[src/rtl/tia_audio_pkg.sv]
// rtl/tia_audio_pkg.sv - shared constants and types for the TIA audio channel
package tia_audio_pkg;

  localparam int AUDC_W = 4;
  localparam int AUDF_W = 5;
  localparam int AUDV_W = 4;

  localparam logic [1:0] ADDR_AUDC = 2'd0;
  localparam logic [1:0] ADDR_AUDF = 2'd1;
  localparam logic [1:0] ADDR_AUDV = 2'd2;
  localparam logic [1:0] ADDR_CLR  = 2'd3;

  typedef enum logic {
    HS_EMPTY = 1'b0,
    HS_FULL  = 1'b1
  } hs_state_t;

endpackage

[src/rtl/aud_freq_divider.sv]
// rtl/aud_freq_divider.sv - audio tick prescaler and AUDF frequency counter
module aud_freq_divider
  import tia_audio_pkg::*;
#(
  parameter int TICK_DIV = 114
) (
  input  logic              clk,
  input  logic              rst_n,
  input  logic [AUDF_W-1:0] audf,
  output logic              poly_step
);

  localparam logic [7:0] PRE_LAST = 8'(TICK_DIV - 1);

  logic [7:0]        pre_cnt;
  logic              tick;
  logic [AUDF_W-1:0] fcnt;

  // Prescaler wraps at TICK_DIV-1; tick is registered so the first one lands TICK_DIV cycles after reset
  always_ff @(posedge clk) begin
    if (!rst_n) begin
      pre_cnt <= 8'd0;
      tick    <= 1'b0;
    end else begin
      tick    <= (pre_cnt == PRE_LAST);
      pre_cnt <= (pre_cnt == PRE_LAST) ? 8'd0 : pre_cnt + 8'd1;
    end
  end

  // Frequency counter; >= compare so lowering AUDF below fcnt wraps on the next tick
  always_ff @(posedge clk) begin
    if (!rst_n) begin
      fcnt      <= '0;
      poly_step <= 1'b0;
    end else begin
      poly_step <= 1'b0;
      if (tick) begin
        if (fcnt >= audf) begin
          fcnt      <= '0;
          poly_step <= 1'b1;
        end else begin
          fcnt <= fcnt + 5'd1;
        end
      end
    end
  end

endmodule

[src/rtl/tia_audio_channel.sv]
// rtl/tia_audio_channel.sv - TIA audio channel: registers, sample generation, output handshake
module tia_audio_channel
  import tia_audio_pkg::*;
#(
  parameter int AUD_TICK_DIV = 114
) (
  input  logic              clk,
  input  logic              rst_n,
  input  logic              wr_en,
  input  logic [1:0]        wr_addr,
  input  logic [4:0]        wr_data,
  input  logic              poly_bit,
  output logic              poly_step,
  output logic [AUDC_W-1:0] audc_out,
  output logic [AUDV_W-1:0] sample_data,
  output logic              sample_valid,
  input  logic              sample_ready,
  output logic              overrun
);

  logic [AUDC_W-1:0] audc;
  logic [AUDF_W-1:0] audf;
  logic [AUDV_W-1:0] audv;
  logic              out_bit;
  logic              new_sample;
  logic [AUDV_W-1:0] sample_next;
  logic              clr_overrun;
  hs_state_t         state;

  assign audc_out    = audc;
  assign clr_overrun = wr_en && (wr_addr == ADDR_CLR);

  aud_freq_divider #(
    .TICK_DIV(AUD_TICK_DIV)
  ) u_div (
    .clk      (clk),
    .rst_n    (rst_n),
    .audf     (audf),
    .poly_step(poly_step)
  );

  // Register file; the reserved address only clears overrun
  always_ff @(posedge clk) begin
    if (!rst_n) begin
      audc <= '0;
      audf <= '0;
      audv <= '0;
    end else if (wr_en) begin
      case (wr_addr)
        ADDR_AUDC: audc <= wr_data[AUDC_W-1:0];
        ADDR_AUDF: audf <= wr_data[AUDF_W-1:0];
        ADDR_AUDV: audv <= wr_data[AUDV_W-1:0];
        default:   ;
      endcase
    end
  end

  // Capture the pre-shift poly bit on each step; the sample is built the cycle after
  always_ff @(posedge clk) begin
    if (!rst_n) begin
      out_bit    <= 1'b0;
      new_sample <= 1'b0;
    end else begin
      new_sample <= poly_step;
      if (poly_step) out_bit <= poly_bit;
    end
  end

  // AUDC=0 is a DC level; otherwise the captured bit gates the volume
  always_comb begin
    sample_next = '0;
    if (audc == '0 || out_bit) sample_next = audv;
  end

  // Single-slot output buffer; overwrite without acceptance raises sticky overrun
  always_ff @(posedge clk) begin
    if (!rst_n) begin
      state        <= HS_EMPTY;
      sample_data  <= '0;
      sample_valid <= 1'b0;
      overrun      <= 1'b0;
    end else begin
      if (clr_overrun) overrun <= 1'b0;
      case (state)
        HS_EMPTY: begin
          if (new_sample) begin
            sample_data  <= sample_next;
            sample_valid <= 1'b1;
            state        <= HS_FULL;
          end
        end
        HS_FULL: begin
          if (new_sample) begin
            sample_data <= sample_next;
            if (!sample_ready) overrun <= 1'b1;
          end else if (sample_ready) begin
            sample_valid <= 1'b0;
            state        <= HS_EMPTY;
          end
        end
      endcase
    end
  end

endmodule

[config.mk]
export PLATFORM = ihp-sg13g2
export DESIGN_NAME = tia_audio_channel
export DESIGN_NICKNAME = d
export VERILOG_FILES = /design/src/rtl/tia_audio_pkg.sv /design/src/rtl/aud_freq_divider.sv /design/src/rtl/tia_audio_channel.sv
export SDC_FILE = /design/constraint.sdc
export NUM_CORES = 1
export LEC_CHECK = 0
export ABC_AREA = 1
export BUFFER_PORTS_ARGS = -buffer_cell sg13g2_buf_2
export CORE_MARGIN = 24
export CORE_UTILIZATION = 35
export DETAILED_ROUTE_END_ITERATION = 10
export SLEW_MARGIN = 0
export SYNTH_ARGS = -nofsm -noshare
export SYNTH_HDL_FRONTEND = slang
export SYNTH_SLANG_ARGS = --single-unit
[constraint.sdc]
create_clock -name clk -period 1.9 [get_ports clk]
set_input_delay 0 -clock clk [delete_from_list [all_inputs] [get_ports clk]]
set_output_delay 0 -clock clk [all_outputs]
set_load 0.05 [all_outputs]
==> flow_summary.json, run 1 <==
{
  "num_vias": 1302,
  "finClkSkew_ns": 0.00420,
  "whs_path_depth": 3,
  "antenna_found_initial": 0,
  "cts_root_buf": "buf_4",
  "status": "completed",
  "clockBufferDepth": 2,
  "min-delay-start": "rst_n",
  "slew_headroom": 0.872,
  "area_growth_pct": 23.1,
  "place_congestion": 0.514,
  "r2r_cells": 6,
  "viasPerCell": 4.84,
  "syn_inst": 193,
  "synth_compound_area_frac": 0.143,
  "avgSynthCellArea_um2": 16.0,
  "die_width_um": 142,
  "syn_area_um2": 3090,
  "worstPathArrival_ns": 1.02,
  "synthMuxAreaShare": 0,
  "drive_above_1_share": 0.134,
  "r2r_slack_ns": 0.98,
  "slew_violations": 0,
  "metal2Wirelength_um": 2770,
  "tightest_slew_ns": 0.321,
  "grt-ovfl-total": 0,
  "period_share": 0.486,
  "dpl.cell_count": 250,
  "rsz0062_at_grt": "no",
  "diodes": 0,
  "cts.sinks": 37,
  "dr_wl_metal4_um": 52,
  "critPathLaunchType": "flop",
  "grt_pass1_wl_um": 7960,
  "path_clk_slew_ns": 0.04,
  "yosysUniqueCellTypes": 24,
  "totalWireLength_um": 4790,
  "ir_drop_uv": 2190,
  "synth_comb_area_leader": "simple AND/OR/NAND/NOR gates",
  "hold_viol": 0,
  "io_buffers": 22,
  "htreeDepth": 3,
  "crit_path_end_kind": "flop",
  "period_needed_ns": 0.923,
  "post_synth_xor_area_fraction": 0.0188,
  "yosys.area_share.simple": 0.177,
  "timing.rr.end": "u_div.fcnt[4]",
  "io_pins": 23,
  "yosysSeqAreaShare": 0.586,
  "drv_fanout": 0,
  "wl_metal3_um": 1960,
  "r2r_start": "u_div.tick",
  "postCtsHoldBufs": 7,
  "cts_resized": 0,
  "core-area_um2": 8490,
  "grt_usage": 0.0364,
  "cp.required_ns": 2.00,
  "cp-endpoint": "u_div.fcnt[4]",
  "design.die.area_um2": 20200,
  "detail-route-antenna-nets": 0,
  "crit_path_start": "u_div.tick",
  "drc": 0,
  "setup_violations": 0,
  "critPathKind": "flop to flop",
  "drt_iter0_drc": 75,
  "fp-row-count": 24,
  "dr.pass1.iters": 4,
  "cts_made_buffers": 9,
  "tritoncts": "done",
  "dp_hpwl_um": 3780,
  "synth_warnings": 1,
  "mostFrequentLayoutCells": "dfrbpq_1, tiehi, inv_1",
  "max_clock_freq_mhz": 1080,
  "grt_pass1_vias": 1373,
  "tap_cells": 0,
  "hp-class": "input pin to flop",
  "fill_cells": 524,
  "clk_latency_ns": 0.22,
  "cap_violations": 0,
  "ys_ff_latch": 37,
  "grt_max_degree": 9,
  "start_util": 0.364,
  "die_h_um": 142,
  "fin_setup_tns_ns": 0,
  "routedWlPerCell_um": 17.8,
  "power_density_nw_per_um2": 398,
  "leakage_nw": 305,
  "final_cells": 269,
  "cp_max_fo": 4,
  "final_nets": 280,
  "post-cts-setup-buffers": 0
}
## worst min-delay path by stage
stage | end
finish | overrun
global placement | audf[4]
CTS | overrun
floorplan | u_div.fcnt[4]
detailed placement | audf[4]
global route | overrun
## worst max-delay path: stages, from the launching register on
cell and delay (ns):
dfrbpq_1 0.23, nand3_1 0.16, nor2_1 0.15, nand2_1 0.09, nand2_1 0.05, nand3_1 0.07
nor2b_1 0.06
## synthesized netlist by cell type, drive strengths merged
master   n  share of area
xnor2    3          0.014
nand4    1         0.0035
nor2    14          0.034
buf      6          0.014
and3     1         0.0041
nand2b   4          0.012
inv     33          0.059
nor4     1         0.0035
and2     2         0.0059
o21ai   18          0.053
nand2   23          0.054
tiehi    1         0.0023
a21o     1         0.0041
a22oi    3          0.011
nand3    9          0.026
a21oi   25          0.075
dfrbpq  37           0.59
xor2     1         0.0047
nor2b    6          0.018
nor3     4          0.016
## metrics by stage
step / worst slack [ns] / hold WS [ns] / cell area, um^2 / power, mW / util
after floorplan: 1.09 / 0.0919 / 3350 / 1.14 / -
after global placement: 1.01 / 0.175 / 3550 / 1.16 / 0.418
after CTS: 0.969 / 0.0173 / 3810 / 1.53 / 0.448
after detailed placement: 0.983 / 0.184 / 3550 / 1.16 / 0.418
final: 0.977 / 0.0234 / 3810 / 1.51 / 0.448
after global routing: 0.856 / 0.0227 / 3810 / 1.57 / 0.448
## where the power goes
| part | switching, mW | total, mW | internal [mW] |
|---|---|---|---|
| registers | 0.00790 | 1.08 | 1.07 |
| clock network | 0.178 | 0.356 | 0.178 |
| logic | 0.0471 | 0.0775 | 0.0304 |
| total | 0.233 | 1.51 | 1.28 |
## layer usage
metal | GRT usage | vias up | share of wire
Metal1 | - | 766 | -
Metal2 | 0.0959 | 526 | 0.58
Metal3 | 0.0545 | 10 | 0.41
Metal4 | 0 | 0 | 0.011
Metal5 | 0 | - | 0
## registers in the layout, indices dropped and copies added (netlist names)
register / flops
u_div.pre_cnt: 8
audf: 5
u_div.fcnt: 5
audc_out: 4
audv: 4
sample_data: 4
new_sample: 1
out_bit: 1
overrun: 1
sample_valid: 1
state: 1
u_div.poly_step: 1
u_div.tick: 1
## cells by family (layout without fill, tap and decap cells)
| kind of cell | after synthesis | count (layout) |
|---|---|---|
| xor gates and xnor gates | 4 | 4 |
| and+or+nand+nor | 65 | 65 |
| other | 1 | 37 |
| buffers and inverters | 39 | 79 |
| AOI/OAI and AO/OA | 47 | 47 |
| DFF | 37 | 37 |
## layout make-up
class                           count  area, um^2  share of cell area
Sequential cell                    37        1810               0.476
Multi-Input combinational cell    116        1050               0.275
Tie cell                           37         269              0.0705
Clock inverter                      3        16.3             0.00429
Clock buffer                        9         131              0.0343
Timing Repair Buffer               34         350              0.0920
Inverter                           33         181              0.0477
Note: power is estimated with default switching activity, not from simulation.
==> run 2: changes to the inputs <==
- clock period: 1.9 -> 0.8 ns (I/O delays scaled with it)
==> flow_summary.json, run 2 (synthesis results as in run 1) <==
{
  "crit_chain": "nand3_1, nor2_2, buf_1, xnor2_1, nor2b_1",
  "period_share": 1.03,
  "critPathBufInv": 1,
  "path_clk_slew_ns": 0.04,
  "place_congestion": 0.509,
  "clk_latency_ns": 0.23,
  "cp_top_family": "simple AND/OR/NAND/NOR gates",
  "drv_fanout": 0,
  "finClkSkew_ns": 0.0101,
  "tightest_slew_ns": 0.157,
  "critPathLaunchType": "flop",
  "fin_setup_tns_ns": -0.0300,
  "sw_frac_of_total": 0.158,
  "power_frac_seq": 0.693,
  "hold_viol": 0,
  "cts_made_buffers": 9,
  "grt_max_degree": 9,
  "drt_iter0_drc": 31,
  "worstPathArrival_ns": 0.93,
  "critPathKind": "flop to flop",
  "slew_violations": 0,
  "core-area_um2": 8490,
  "whs_path_depth": 4,
  "tritoncts": "done",
  "final_nets": 308,
  "area_growth_pct": 33.6,
  "cts_root_buf": "buf_4",
  "cp_max_fo": 3,
  "clockBufferDepth": 2,
  "p_sw_mw": 0.585,
  "final_cell_area_um2": 4130,
  "total_power_mw": 3.70,
  "r2r_cells": 5,
  "slowest_delay_ns": 0.20,
  "status": "complete, but fails checks",
  "hold_slack_ns": 0.0494,
  "slew_headroom": 0.938,
  "viasPerCell": 4.55,
  "routedWlPerCell_um": 17.0,
  "hp-class": "input pin to flop",
  "diodes": 0,
  "detail-route-antenna-nets": 0,
  "crit_cells": 5,
  "htreeDepth": 3,
  "dr.pass1.iters": 4,
  "setup_violations": 2,
  "start_util": 0.364,
  "grt_usage": 0.0376,
  "mostFrequentLayoutCells": "tiehi, inv_1, dfrbpq_1, buf_1, buf_2",
  "power_density_nw_per_um2": 896,
  "totalWireLength_um": 5110,
  "regMostFlops": "u_div.pre_cnt",
  "fp-row-count": 24,
  "final_cells": 301,
  "worst_slack_ns": -0.0215,
  "drive_above_1_share": 0.203,
  "violations": "negative setup slack",
  "die_width_um": 142,
  "crit_path_end_kind": "flop",
  "grt_pass1_vias": 1420,
  "final_common_cell": "tiehi",
  "cp_slowest_cell": "dfrbpq_2",
  "ir_drop_uv": 8150,
  "drc": 0,
  "power.share.clock": 0.249,
  "design.die.area_um2": 20200,
  "grt_pass1_wl_um": 8180,
  "fill_cells": 522,
  "cts.sinks": 37,
  "dpl.cell_count": 272,
  "die_h_um": 142,
  "grt-ovfl-total": 0,
  "ff_latch_area_um2": 1820,
  "final_util": 0.487,
  "tap_cells": 0,
  "multi_input_comb_area_um2": 1100,
  "io_buffers": 22,
  "internal-power_mw": 3.12,
  "cp.required_ns": 0.90,
  "num_vias": 1371,
  "io_pins": 23,
  "placed_cell_area_um2": 3710,
  "rsz0062_at_grt": "yes",
  "place_ws_ns": -0.0774,
  "antenna_found_initial": 0,
  "combPwrFrac": 0.058,
  "period_needed_ns": 0.821,
  "reg_top3": "u_div.pre_cnt: 8 flops, audf: 5 flops, u_div.fcnt: 5 flops",
  "leakage_nw": 285,
  "cap_violations": 0,
  "max_clock_freq_mhz": 1220,
  "dp_hpwl_um": 3820,
  "largest_register_ffs": 8
}
## run 2: cell count changes in the layout (fill, tap and decap cells not counted), moves of 4 or more
cell,change
buf_1,+26
dfrbpq_1,-6
dfrbpq_2,+6
buf_2,+5
nand2_1,-5
nand2_2,+5
nor2_1,-4
nor2_2,+4
## run 2: routing by layer
metal / up-vias / share of wire / track usage / wire [um]
Metal2: 546 / 0.59 / 0.0971 / 3040
Metal5: - / 0 / 0 / 0
Metal1: 823 / - / - / -
Metal4: 0 / 0.0033 / 0 / 17
Metal3: 2 / 0.40 / 0.0578 / 2060
## run 2: cell type report
| cell class | instances | share of cell area |
|---|---|---|
| Sequential cell | 37 | 0.441 |
| Inverter | 33 | 0.0452 |
| Tie cell | 37 | 0.0650 |
| Clock buffer | 13 | 0.0386 |
| Multi-Input combinational cell | 116 | 0.267 |
| Timing Repair Buffer | 62 | 0.138 |
| Clock inverter | 3 | 0.00395 |
## run 2: repair_timing
action                                  CTS  global route
endpoints found under the hold margin    15             0
gates resized for setup                   7            14
pin swaps                                 0            10
endpoints found under the setup margin   14            16
setup buffers                             0             5
hold buffers                              8             0
## run 2: worst min-delay path, stage by stage
cell     delay (ns)
buf_2          0.07
nand3_1        0.07
nand2_1        0.05
a21oi_1        0.05
## run 2: power by group through the flow
stage                     clock (mW)  sequential [mW]  combinational, mW
after floorplan                    0             2.61             0.0931
after global placement             0             2.60              0.173
after detailed placement           0             2.60              0.175
after CTS                      0.960             2.57              0.202
after global routing            1.04             2.57              0.239
final                          0.923             2.57              0.213
## run 2: final timing paths
check | slack, ns | endpoint | from
worst max-delay path | -0.02 | u_div.fcnt[3] | u_div.fcnt[1]
worst min-delay path | 0.05 | overrun | wr_en
worst min register to register | 0.29 | audv[1] | audv[1]
worst max register to register | -0.02 | u_div.fcnt[3] | u_div.fcnt[1]
==> run 3: changes to the inputs <==
- clock period: 0.8 -> 0.95 ns (I/O delays scaled with it)
==> flow_summary.json, run 3 (synthesis results as in run 1) <==
{
  "status": "completed",
  "setup_violations": 0,
  "dr.pass1.iters": 4,
  "power.share.clock": 0.233,
  "place_congestion": 0.514,
  "start_util": 0.364,
  "grt_pass1_vias": 1394,
  "grt-ovfl-total": 0,
  "cap_violations": 0,
  "fp-row-count": 24,
  "combPwrFrac": 0.053,
  "finClkSkew_ns": 0.00236,
  "slew_headroom": 0.877,
  "clk_latency_ns": 0.22,
  "totalWireLength_um": 5070,
  "io_pins": 23,
  "slowest_delay_ns": 0.26,
  "regMostFlops": "u_div.pre_cnt",
  "reg_top3": "u_div.pre_cnt: 8 flops, audf: 5 flops, u_div.fcnt: 5 flops",
  "cp_slowest_cell": "nand4_1",
  "drv_fanout": 0,
  "critPathBufInv": 0,
  "hold_viol": 0,
  "ir_drop_uv": 4720,
  "power_density_nw_per_um2": 778,
  "internal-power_mw": 2.57,
  "crit_path_end_kind": "flop",
  "grt_usage": 0.0381,
  "hp-class": "input pin to flop",
  "p_sw_mw": 0.463,
  "die_width_um": 142,
  "power_frac_seq": 0.714,
  "leakage_nw": 298,
  "viasPerCell": 4.85,
  "mostFrequentLayoutCells": "tiehi, dfrbpq_1, inv_1",
  "ff_latch_area_um2": 1810,
  "drive_above_1_share": 0.147,
  "path_clk_slew_ns": 0.04,
  "cts_made_buffers": 9,
  "multi_input_comb_area_um2": 1070,
  "die_h_um": 142,
  "final_common_cell": "tiehi",
  "tap_cells": 0,
  "fill_cells": 534,
  "largest_register_ffs": 8,
  "clockBufferDepth": 2,
  "final_nets": 289,
  "core-area_um2": 8490,
  "worstPathArrival_ns": 1.02,
  "antenna_found_initial": 0,
  "routedWlPerCell_um": 18.2,
  "slew_violations": 0,
  "critPathKind": "flop to flop",
  "place_ws_ns": 0.0412,
  "tritoncts": "done",
  "cts.sinks": 37,
  "area_growth_pct": 25.9,
  "cp_top_family": "simple AND/OR/NAND/NOR gates",
  "sw_frac_of_total": 0.153,
  "drt_iter0_drc": 71,
  "max_clock_freq_mhz": 1090,
  "period_share": 0.969,
  "critPathLaunchType": "flop",
  "final_cell_area_um2": 3890,
  "num_vias": 1347,
  "htreeDepth": 3,
  "worst_slack_ns": 0.0297,
  "tightest_slew_ns": 0.309,
  "cp.required_ns": 1.05,
  "drc": 0,
  "period_needed_ns": 0.920,
  "crit_chain": "nand4_1, nor2_2, a21oi_2, nor3_2",
  "cp_max_fo": 5,
  "detail-route-antenna-nets": 0,
  "io_buffers": 22,
  "diodes": 0,
  "dp_hpwl_um": 3920,
  "design.die.area_um2": 20200,
  "grt_max_degree": 9,
  "grt_pass1_wl_um": 8190,
  "cts_root_buf": "buf_4",
  "placed_cell_area_um2": 3590
}
-- run 3: per-layer routing --
layer	track usage	wire length, um	up-vias
Metal5	0	0	-
Metal1	-	-	780
Metal3	0.0618	2070	6
Metal4	0	26	0
Metal2	0.0940	2970	561
-- run 3: final timing paths --
check                        start               end  slack (ns)  depth (start not counted)
hold reg to reg   u_div.pre_cnt[0]  u_div.pre_cnt[0]        0.29                          1
hold / removal               rst_n           overrun        0.03                          3
setup / recovery  u_div.pre_cnt[1]  u_div.pre_cnt[6]        0.03                          4
setup reg to reg  u_div.pre_cnt[1]  u_div.pre_cnt[6]        0.03                          4
-- run 3: worst reg2reg max path, delay by kind of cell, from the launching register on --
kind	cells	stage delay, ns
and+or+nand+nor	3	0.50
DFF	1	0.22
AOI/OAI and AO/OA	1	0.09
-- run 3: per-stage QoR --
stage	TNS (ns)	cells	hold slack, ns	util	power (mW)
after floorplan	0	229	0.0919	-	2.27
final	0	278	0.0282	0.459	3.03
after detailed placement	0	256	0.179	0.423	2.33
after global routing	-0.0844	278	0.0252	0.459	3.15
after CTS	0	275	0.0289	0.454	3.06
after global placement	0	256	0.177	0.423	2.32
-- run 3: cell type report --
type	instances	share of cell area
Sequential cell	37	0.466
Multi-Input combinational cell	116	0.274
Timing Repair Buffer	43	0.107
Tie cell	37	0.0690
Inverter	33	0.0466
Clock buffer	9	0.0336
Clock inverter	3	0.00419
-- run 3: what timing repair did --
item / CTS / global route
endpoints found under the setup margin: 0 / 13
hold buffers: 7 / 0
gates resized for setup: 0 / 4
endpoints found under the hold margin: 14 / 0
setup buffers: 0 / 3
-- run 3: power by group through the flow --
stage | sequential (mW) | clock [mW] | combinational, mW
final | 2.16 | 0.706 | 0.160
after CTS | 2.16 | 0.738 | 0.158
after global placement | 2.19 | 0 | 0.138
after floorplan | 2.20 | 0 | 0.0784
after detailed placement | 2.19 | 0 | 0.140
after global routing | 2.16 | 0.807 | 0.181
